## src/rtl/sfifo_uart_tx.sv

```systemverilog
// sfifo_uart_tx: pops words from an upstream FIFO and sends each as a start/data/stop UART-style frame.
// Define SFIFO_UART_TX_PARITY_EN to insert an even-parity bit between the data and stop bits.
module sfifo_uart_tx #(
  parameter int Width      = 8,
  parameter int ClksPerBit = 16
) (
  input  logic             clk,
  input  logic             reset,
  input  logic             TxEnable,
  input  logic             FIFOEmpty,
  input  logic [Width-1:0] RDData,
  output logic             FIFORdReq,
  output logic             TxD,
  output logic             TxBusy,
  output logic             FrameDone
);
  localparam int TW = $clog2(ClksPerBit);
  localparam int IW = $clog2(Width + 1);
  localparam logic [TW-1:0] TLAST = TW'(ClksPerBit - 1);
  localparam logic [IW-1:0] ILAST = IW'(Width - 1);
  typedef enum logic [2:0] {
    S_IDLE, S_REQ, S_WAIT, S_START, S_DATA,
`ifdef SFIFO_UART_TX_PARITY_EN
    S_PARITY,
`endif
    S_STOP
  } state_t;
`ifdef SFIFO_UART_TX_PARITY_EN
  localparam state_t S_AFTER_DATA = S_PARITY;
`else
  localparam state_t S_AFTER_DATA = S_STOP;
`endif
  state_t state, state_n;
  logic [TW-1:0] timer, timer_n;
  logic [IW-1:0] idx, idx_n;
  logic [Width-1:0] shreg, shreg_n;
  logic go, last, txd_n;
  assign go   = TxEnable & ~FIFOEmpty;
  assign last = timer == TLAST;
`ifdef SFIFO_UART_TX_PARITY_EN
  // parity is taken from the word as captured, since the shift register is consumed by DATA
  logic par;
  always_ff @(posedge clk or posedge reset)
    if (reset) par <= 1'b0;
    else if (state == S_WAIT) par <= ^RDData;
`endif
  always_ff @(posedge clk or posedge reset)
    if (reset) begin
      state <= S_IDLE;
      timer <= '0;
      idx   <= '0;
      shreg <= '0;
    end else begin
      state <= state_n;
      timer <= timer_n;
      idx   <= idx_n;
      shreg <= shreg_n;
    end
  always_comb begin
    state_n = state;
    idx_n   = idx;
    shreg_n = shreg;
    timer_n = (state == S_IDLE || state == S_REQ || state == S_WAIT || last) ? '0 : timer + 1'b1;
    case (state)
      S_IDLE:  state_n = go ? S_REQ : S_IDLE;
      S_REQ:   state_n = S_WAIT;
      S_WAIT: begin
        state_n = S_START;
        shreg_n = RDData;
      end
      S_START: if (last) begin
        state_n = S_DATA;
        idx_n   = '0;
      end
      S_DATA: if (last) begin
        shreg_n = shreg >> 1;
        idx_n   = idx + 1'b1;
        state_n = idx == ILAST ? S_AFTER_DATA : S_DATA;
      end
`ifdef SFIFO_UART_TX_PARITY_EN
      S_PARITY: state_n = last ? S_STOP : S_PARITY;
`endif
      S_STOP:  state_n = last ? (go ? S_REQ : S_IDLE) : S_STOP;
      default: state_n = S_IDLE;
    endcase
  end
  // outputs are decoded from the next state and registered so they line up with the state itself
  always_comb begin
    txd_n = state_n == S_START ? 1'b0 : state_n == S_DATA ? shreg_n[0] : 1'b1;
`ifdef SFIFO_UART_TX_PARITY_EN
    if (state_n == S_PARITY) txd_n = par;
`endif
  end
  always_ff @(posedge clk or posedge reset)
    if (reset) begin
      TxD       <= 1'b1;
      FIFORdReq <= 1'b0;
      TxBusy    <= 1'b0;
      FrameDone <= 1'b0;
    end else begin
      TxD       <= txd_n;
      FIFORdReq <= state_n == S_REQ;
      TxBusy    <= state_n != S_IDLE;
      FrameDone <= state_n == S_STOP && timer_n == TLAST;
    end
endmodule

```

## config.mk

```make
export PLATFORM = asap7
export DESIGN_NAME = sfifo_uart_tx
export DESIGN_NICKNAME = d
export VERILOG_FILES = /design/src/rtl/sfifo_uart_tx.sv
export SDC_FILE = /design/constraint.sdc
export NUM_CORES = 1
export LEC_CHECK = 0
export ABC_AREA = 0
export BUFFER_PORTS_ARGS = -buffer_cell BUFx2_ASAP7_75t_R
export CORE_ASPECT_RATIO = 0.8
export CORE_MARGIN = 2
export CORE_UTILIZATION = 40
export CORNER = WC
export CTS_CLUSTER_SIZE = 30
export DETAILED_ROUTE_END_ITERATION = 10
export SLEW_MARGIN = 20
export SYNTH_ARGS = -nofsm -noshare
export SYNTH_HDL_FRONTEND = slang
export SYNTH_SLANG_ARGS = --single-unit
```

## constraint.sdc

```tcl
# times in ps, capacitances in fF
create_clock -name clk -period 1190 [get_ports clk]
set_input_delay 0 -clock clk [delete_from_list [all_inputs] [get_ports clk]]
set_output_delay 0 -clock clk [all_outputs]
set_load 0.5 [all_outputs]
```

=== Word-level counts from Yosys, hierarchy flattened ===
Cells that the tools add are included.

* Flip-flop bits (word level): 23
* Latch bits: 0
* Memory bits (writable): 0
* Memory bits (read-only): 0
* Input bits: 12
* Output and inout bits: 4
* Memories: 0

* Add/subtract/negate cells: 2
* Multiply operators: 0
* Divide/modulo/power cells: 0
* Order comparisons: 0
* Equal/unequal tests: 14
* Shift operators: 0
* Mux-type cells: 14
* Bitwise operators: 2
* Reduce and logical (&&, ||, !) cells: 10

{| class="wikitable"
|+ Operator list
! cell !! number
|-
| $pmux 3 s6 || 1
|-
| $pmux 8 s2 || 1
|-
| $eq 3x3->1 const B || 4
|-
| $mux 4 || 3
|-
| $eq 3x2->1 const B || 3
|-
| $mux 3 || 3
|-
| $add 4x1->4 const B || 2
|-
| $eq 4x4->1 const B || 2
|-
| $mux 8 || 1
|-
| $pmux 4 s2 || 1
|-
| $eq 3x1->1 const B || 2
|-
| $eq 4x3->1 const B || 1
|-
| $mux 1 || 4
|-
| $ne 2x2->1 const B || 2
|-
| $reduce_bool 2->1 || 2
|-
| $logic_not 3->1 || 1
|-
| $logic_or 1x1->1 || 3
|-
| $reduce_and 3->1 || 1
|-
| $reduce_bool 3->1 || 1
|-
| $reduce_and 2->1 || 1
|-
| $and 1x1->1 || 1
|-
| $logic_and 1x1->1 || 1
|-
| $not 1->1 || 1
|}

=== Depth between registers and ports, before layout ===
Gate-level depths: netlist of the first run.

* Word-level depth: 8
* Depth in mapped cells: 6
* Depth with buffers taken out: 5

=== Worst setup path after synthesis of the first run ===
No wires, ideal clock.

* Path type: reg-to-reg
* From: reg timer[1]
* To: reg TxD
* Library setup time: 35.4 ps
* Data arrival time: 430.7 ps
* Slack: 724.0 ps
* Stages on the path, launching flop included: 7
* Path buffers: 1
* Period minus slack after synthesis: 466.0 ps
* Path through: DFFASRHQNx1 > OR4x1 > OR4x1 > INVx1 > AO221x1 > BUFx3 > AO221x2

* Elaborated cells between the ends (all ways): 11
* Those cells by class: eq/ne (3); mux (8)

{| class="wikitable"
|+ RTL lines
! item !! RTL line !! text
|-
| start: declaration || 34 || <nowiki>logic [TW-1:0] timer, timer_n;</nowiki>
|-
| start signal: assignment || 55 || <nowiki>timer <= timer_n;</nowiki>
|-
| $eq 4x4->1 || 39 || <nowiki>assign last = timer == TLAST;</nowiki>
|-
| $mux 8 || 75 || <nowiki>S_DATA: if (last) begin</nowiki>
|-
| $pmux 8 s2 || 64 || <nowiki>case (state)</nowiki>
|-
| named net shreg_n[0] || 36 || <nowiki>logic [Width-1:0] shreg, shreg_n;</nowiki>
|-
| $mux 1 (2 in a row) || 89 || <nowiki>txd_n = state_n == S_START ? 1'b0 : state_n == S_DATA ? shreg_n[0] : 1'b1;</nowiki>
|-
| named net txd_n || 37 || <nowiki>logic go, last, txd_n;</nowiki>
|-
| end signal: assignment || 101 || <nowiki>TxD <= txd_n;</nowiki>
|-
| end: declaration || 13 || <nowiki>output logic TxD,</nowiki>
|}

The timed path passes the listed nets, and every way through them passes these cells. The select of a mux whose other input is x is not followed.
A chain may end at the register's enable or synchronous reset.

=== Final worst setup path of the first run ===
* From: reg timer[0]
* To: reg TxD

* Cells in the longest elaborated chain, start to end: 6
* Elaborated cells between the ends (all ways): 11
* Those cells by class: eq/ne (3); mux (8)

{| class="wikitable"
|+ Ends and longest elaborated chain
! item !! RTL line
|-
| $eq 4x4->1 * || 39
|-
| $mux 3 (on tied branches) || 83, 71, 75
|-
| $pmux 3 s6 || 64
|-
| $eq 3x3->1 || 89
|-
| $mux 1 || 89
|-
| $mux 1 * || 89
|-
| named net txd_n || 37
|}

Mark *: on every way through the listed nets, which the timed path passes. The rest lies on a longest branch. The select of a mux whose other input is x is not followed.

==> reports/results.txt, run 1 <==
die area -> 108 sq um
number of routed nets with antenna violations -> 0
wl on M2 -> 124 um
via/cell ratio -> 5.76
Final nets -> 184
total CTS buffers -> 3
first-pass GRT wire length -> 516 um
grt ovf -> 0
Crit. End Element -> flop
Hold Crit Class -> primary input to asynchronous set/reset pin
Comb power frac -> 12.2%
part of the power in registers -> 56.0%
Worst Path Arrival -> 594 ps
core area -> 38.2 sq um
total wire length -> 318 um
Pint -> 0.0000175 W
worst clock skew -> 7.56 ps
DP HPWL -> 230 um
largest family of logic cells by synthesized area -> simple AND/OR/NAND/NOR gates
Port Buffer Count -> 15
ys async rst share -> 100%
wire per inst -> 1.51 um
RSZ-0062 raised after global routing -> false
Sw Share -> 26.9%
Crit Path Category -> flop to flop
RePlAce Congestion -> 0.501
Die H -> 9.70 um
row count -> 20
CP max stage delay -> 132 ps
Ys Warns -> 1
CTS tree -> done
largest net degree at the start of global routing -> 24
post-synth cell types -> 23
# DRC -> 0
maximum VDD drop -> 0.000407 V
final hold viol count -> 0
Post-synth top cells -> INVx1 (24), DFFASRHQNx1 (23), AND3x1 (16), OR3x1 (8), AO221x1 (7)
headroom to the max-slew limit -> 46.4%
post-CTS resize count -> 0
share of layout cells above drive strength 1 -> 30.4%
post-synthesis simple-gate area fraction -> 22.5%
via count -> 1215
Least-Margin Pin Slew -> 172 ps
Pins Over Slew Limit -> 0
ant diodes -> 0
register area share after synthesis -> 53.6%
fillers -> 236
Post-Place Cell Area -> 19.3 sq um
htree depth -> 1
startpoint types -> flop
number of global-route vias before repair -> 1141
clock network power share -> 31.8%
Mean Syn Cell Area -> 0.146 sq um
most frequent cell after synthesis -> INVx1
root buf cell -> BUFx2
worst-path cell chain -> OR4x1 > OR4x1 > INVx1 > AO221x1 > AO221x2
Critical Path Fanout Max -> 16
largest cells by area after synthesis -> DFFASRHQNx1 (54%), AND3x1 (8.6%), INVx1 (6.5%)
max cap viols -> 0
WP data required -> 1235 ps
Final WS setup -> 641 ps
power density cells -> 1140 nW/um^2
xor and xnor area share after synthesis -> 0.987%
initial DRC count -> 71
Yosys top cell area share -> 53.6%
setup violators final -> 0
Compound-Gate Fraction of Synth Area -> 14.7%
DRT Pass-1 Iters -> 4
synth-to-layout area growth -> 30.0%
Post-Syn Instances -> 111
clk sinks -> 23
GRT Total Usage -> 3.67%
CTS Buffer Depth -> 2
Crit-path slowest cell -> DFFASRHQNx1
status -> finished, final reports clean
ys flop type -> DFFASRHQNx1
Synth area leader -> DFFASRHQNx1
max frequency -> 1820 MHz
post-CTS setup buffers -> 0
M4 WL post-DR -> 24 um
setup TNS -> 0 ps
hold_buf cts -> 20
period utilization -> 46.1%
Leakage -> 209 nW
#FFs+latches synth -> 23
I/O Pins -> 16
final instance area -> 21.1 sq um
Initial Util -> 42.6%
Die X -> 11.1 um
power consumption -> 0.0000242 W
M3 wire length -> 150 um
mapped cell area -> 16.3 sq um
Crit path top cell by count -> OR4x1
Psw -> 0.00000650 W
min Tclk post-route -> 549 ps
post-placement setup slack -> 659 ps
area share of fa/ha/maj cells after synthesis -> 0%
Worst-Skew Late Latency -> 71 ps
Clock transition at path regs -> 57 ps
-- cell usage in the layout (no fill, tap or decap) --
cell | netlist | final
BUFx2 | 2 | 41
INVx1 | 24 | 24
DFFASRHQNx1 | 23 | 23
TIEHIx1 | 1 | 23
AND3x1 | 16 | 16
OR3x1 | 8 | 8
AO221x1 | 7 | 7
NAND2x1 | 5 | 5
AO21x1 | 4 | 4
OR4x1 | 3 | 3
AND2x2 | 3 | 3
OAI21x1 | 2 | 2
NOR2x1 | 2 | 2
OA33x2 | 2 | 2
OR5x1 | 1 | 1
XOR2x2 | 1 | 1
OA211x2 | 1 | 1
AOI21x1 | 1 | 1
NAND2x2 | 1 | 1
OA21x2 | 1 | 1
AO221x2 | 1 | 1
AND4x2 | 1 | 1
-- critical path: cells and delay by family (launching register included) --
kind,cells,cell delay (ps)
compound gates,2,104
flops,1,132
buf+inv,1,70
simple gates,2,213
-- final timing paths --
| check | endpoint | depth (start not counted) | slack (ps) | from |
|---|---|---|---|---|
| max | TxD | 5 | 641 | timer[0] |
| min | idx[1] | 4 | 2 | reset |
| max reg2reg | TxD | 5 | 641 | timer[0] |
| min reg2reg | idx[3] | 1 | 104 | idx[3] |
| max in group asynchronous | TxD | 4 | 1101 | reset |
| min in group clk | shreg[2] | 4 | 8 | RDData[2] |
-- per-layer routing --
layer,share of wire (%),global-route usage (%),vias to the layer above
M2,39,7.79,662
M7,0,0,-
M1,-,-,478
M4,7.5,1.75,18
M5,6.0,1.68,0
M6,0,0,0
M3,47,6.82,57
-- flip-flops by register name, summed over array words and instances, names as in the netlist --
signal	cells
idx	4
FIFORdReq	1
TxBusy	1
timer	4
FrameDone	1
shreg	8
state	3
TxD	1
-- cell type report --
cell class,instances,area (sq um),area share [%]
multi-input combinational,60,6.21,29.4
timing repair buffer,37,2.70,12.8
sequential,23,8.72,41.2
tie,23,1.01,4.76
tap,40,1.17,5.52
clock buffer,4,0.292,1.38
inverter,24,1.05,4.97
-- power by group through the flow --
stage	Combinational, W	Sequential (W)	Clock (W)
3_5_place_dp	0.00000206	0.0000139	0
2_1_floorplan	0.00000139	0.0000139	0
4_1_cts	0.00000288	0.0000135	0.00000793
6_report	0.00000294	0.0000135	0.00000769
5_1_grt	0.00000314	0.0000135	0.00000851
3_3_place_gp	0.00000206	0.0000139	0
-- kinds of logic after synthesis --
kind of cell,count (synthesis)
AND/OR/NAND/NOR,40
buffers and inverters,27
flip-flops,23
AO/OA/AOI/OAI,19
XOR/XNOR,1
other,1
-- per-stage QoR --
stage / cells / utilization [%] / hold slack, ps
2_1_floorplan: 133 / - / 10.6
3_3_place_gp: 186 / 50.6 / 37.4
3_5_place_dp: 186 / 50.6 / 40.0
4_1_cts: 210 / 55.2 / 1.20
5_1_grt: 211 / 55.3 / 2.31
6_report: 211 / 55.3 / 1.84
Power figures use the tool's default switching activity.
==> run 2, diff against run 1 <==
clock period = 520 ps   (was 1190 ps; I/O delays follow)
==> run 2 against run 1 <==
  * Utilization is 1.1 points higher
  * Highest routed layer unchanged
  * Worst hold slack better by 5.7 ps
  * Wire length is 0.63% higher
  * Critical path type unchanged
  * Power is 130% higher
  * Clock power is 130% higher
  * Final cell count is 2.8% higher
  * Critical path depth stayed put
  * Sequential power is 130% higher
==> reports/results.txt, run 2 (synthesized netlist as in run 1, its figures left out) <==
HP Start -> RDData[2]
Hold Crit Endpoint -> shreg[2]
DRT Pass-1 Iters -> 4 (unchanged)
CTS tree -> done (unchanged)
Initial Util -> 42.6% (unchanged)
Top Registers -> shreg: 8 flops, idx: 4 flops, timer: 4 flops (unchanged)
Post-Place Cell Area -> 19.7 sq um (was 19.3 sq um)
die area -> 108 sq um (unchanged)
setup violators final -> 0 (unchanged)
RSZ-0062 raised after global routing -> false (unchanged)
multi-input logic area -> 6.21 sq um (unchanged)
initial DRC count -> 52 (was 71)
# DRC -> 0 (unchanged)
setup TNS -> 0 ps (unchanged)
row count -> 20 (unchanged)
grt ovf -> 0 (unchanged)
wire per inst -> 1.47 um (was 1.51 um)
ant diodes -> 0 (unchanged)
first-pass GRT wire length -> 536 um (was 516 um)
startpoint types -> flop (unchanged)
GRT Total Usage -> 3.71% (was 3.67%)
number of global-route vias before repair -> 1185 (was 1141)
I/O Pins -> 16 (unchanged)
post-CTS setup buffers -> 0 (unchanged)
Leakage -> 221 nW (was 209 nW)
power density cells -> 2570 nW/um^2 (was 1140 nW/um^2)
Hold Crit Depth -> 4
FF-to-FF End -> TxD (unchanged)
gr busiest metal -> M2 (unchanged)
most common cell after layout, fill and taps aside -> BUFx2 (unchanged)
Clock transition at path regs -> 59 ps (was 57 ps)
via/cell ratio -> 5.87 (was 5.76)
power consumption -> 0.0000555 W (was 0.0000242 W)
maximum VDD drop -> 0.00119 V (was 0.000407 V)
RePlAce Congestion -> 0.531 (was 0.501)
Die H -> 9.70 um (unchanged)
fillers -> 217 (was 236)
Least-Margin Pin Slew -> 189 ps (was 172 ps)
reg2reg start -> timer[2] (was timer[0])
Die X -> 11.1 um (unchanged)
via count -> 1273 (was 1215)
synth-to-layout area growth -> 32.7% (was 30.0%)
M3 GRT Util -> 7.55% (was 6.82%)
wl on M2 -> 118 um (was 124 um)
M3 wire length -> 161 um (was 150 um)
root buf cell -> BUFx2 (unchanged)
R2R depth -> 5 (unchanged)
status -> finished, final reports clean (unchanged)
final hold viol count -> 0 (unchanged)
worst clock skew -> 6.94 ps (was 7.56 ps)
Worst-Skew Late Latency -> 71 ps (about the same)
Crit. End Element -> flop (unchanged)
Pins Over Slew Limit -> 0 (unchanged)
GRT M4 Usage -> 1.60% (was 1.75%)
number of routed nets with antenna violations -> 0 (unchanged)
final instance area -> 21.6 sq um (was 21.1 sq um)
post-placement setup slack -> 51.7 ps (was 659 ps)
Final nets -> 190 (was 184)
Crit Path Category -> flop to flop (unchanged)
Largest register FFs -> 8 (unchanged)
headroom to the max-slew limit -> 40.9% (was 46.4%)
M4 WL post-DR -> 24 um (unchanged)
min Tclk post-route -> 477 ps (was 549 ps)
Most flops, register -> shreg (unchanged)
Hold Crit Class -> primary input to flop (was primary input to asynchronous set/reset pin)
GR Util M2 -> 7.62% (was 7.79%)
WP data required -> 566 ps (was 1235 ps)
share of layout cells above drive strength 1 -> 32.8% (was 30.4%)
total CTS buffers -> 3 (unchanged)
Reg area -> 8.72 sq um (unchanged)
core area -> 38.2 sq um (unchanged)
htree depth -> 1 (unchanged)
total wire length -> 320 um (was 318 um)
most frequent cells in the layout -> BUFx2 (47), INVx1 (24), DFFASRHQNx1 (23), TIEHIx1 (23), AND3x1 (16) (was BUFx2 (41), INVx1 (24), DFFASRHQNx1 (23), TIEHIx1 (23), AND3x1 (16))
largest net degree at the start of global routing -> 15 (was 24)
CTS Buffer Depth -> 2 (unchanged)
Final WS setup -> 43.1 ps (was 641 ps)
clk sinks -> 23 (unchanged)
max frequency -> 2100 MHz (was 1820 MHz)
Port Buffer Count -> 15 (unchanged)
period utilization -> 91.7% (was 46.1%)
DP HPWL -> 235 um (was 230 um)
Critical Path Fanout Max -> 9 (was 16)
R2R setup slack -> 43 ps (was 641 ps)
Worst Path Arrival -> 523 ps (was 594 ps)
max cap viols -> 0 (unchanged)
## run 2: changes by cell type in the layout (fill, tap and decap cells not counted), sizes merged
cell and change:
BUF +6
## run 2: how the worst max path moves through the flow
stage,to,cells past startpoint,startpoint,slack [ps]
after floorplan,TxD,6,timer[1],54
after global placement,FrameDone,5,timer[2],57
after detailed placement,FrameDone,5,timer[2],52
after CTS,TxD,5,timer[2],43
after global routing,TxD,5,timer[2],24
final,TxD,5,timer[2],43
## run 2: area by class of cell
class	count	share of cell area, %
clock buffer	4	1.35
inverter	24	4.86
multi-input combinational	60	28.8
sequential	23	40.4
tap	40	5.41
tie	23	4.66
timing repair buffer	43	14.5
## run 2: stage by stage
step | hold WS, ps | std cells | util, %
3_3_place_gp | 37.3 | 191 | 51.5
6_report | 7.52 | 217 | 56.5
4_1_cts | 5.18 | 217 | 56.5
5_1_grt | 5.20 | 217 | 56.5
3_5_place_dp | 38.4 | 191 | 51.5
2_1_floorplan | 10.6 | 133 | -
## run 2: timing repair
action | in CTS | in global routing
hold buffers | 22 | 0
gates resized for setup | 0 | 0
setup endpoints to repair | 0 | 0
endpoints found under the hold margin | 22 | 0
## run 2: worst max-delay path, stage by stage (launching register included)
cell and delay (ps):
DFFASRHQNx1 128, OR4x1 69, OR4x1 95, INVx1 56
AO221x1 59, AO221x2 43
## run 2: power by group
group | leakage [nW] | internal [W] | switching [W] | total, W
registers | 56.1 | 0.0000306 | 0.000000207 | 0.0000309
logic | 161 | 0.00000320 | 0.00000326 | 0.00000661
clock network | 3.77 | 0.00000612 | 0.0000118 | 0.0000179
## run 2: routing by layer
layer / part of all wire, % / vias up
M7: 0 / -
M6: 0 / 0
M5: 5.0 / 0
M4: 7.5 / 14
M3: 50 / 63
M2: 37 / 706
M1: - / 490
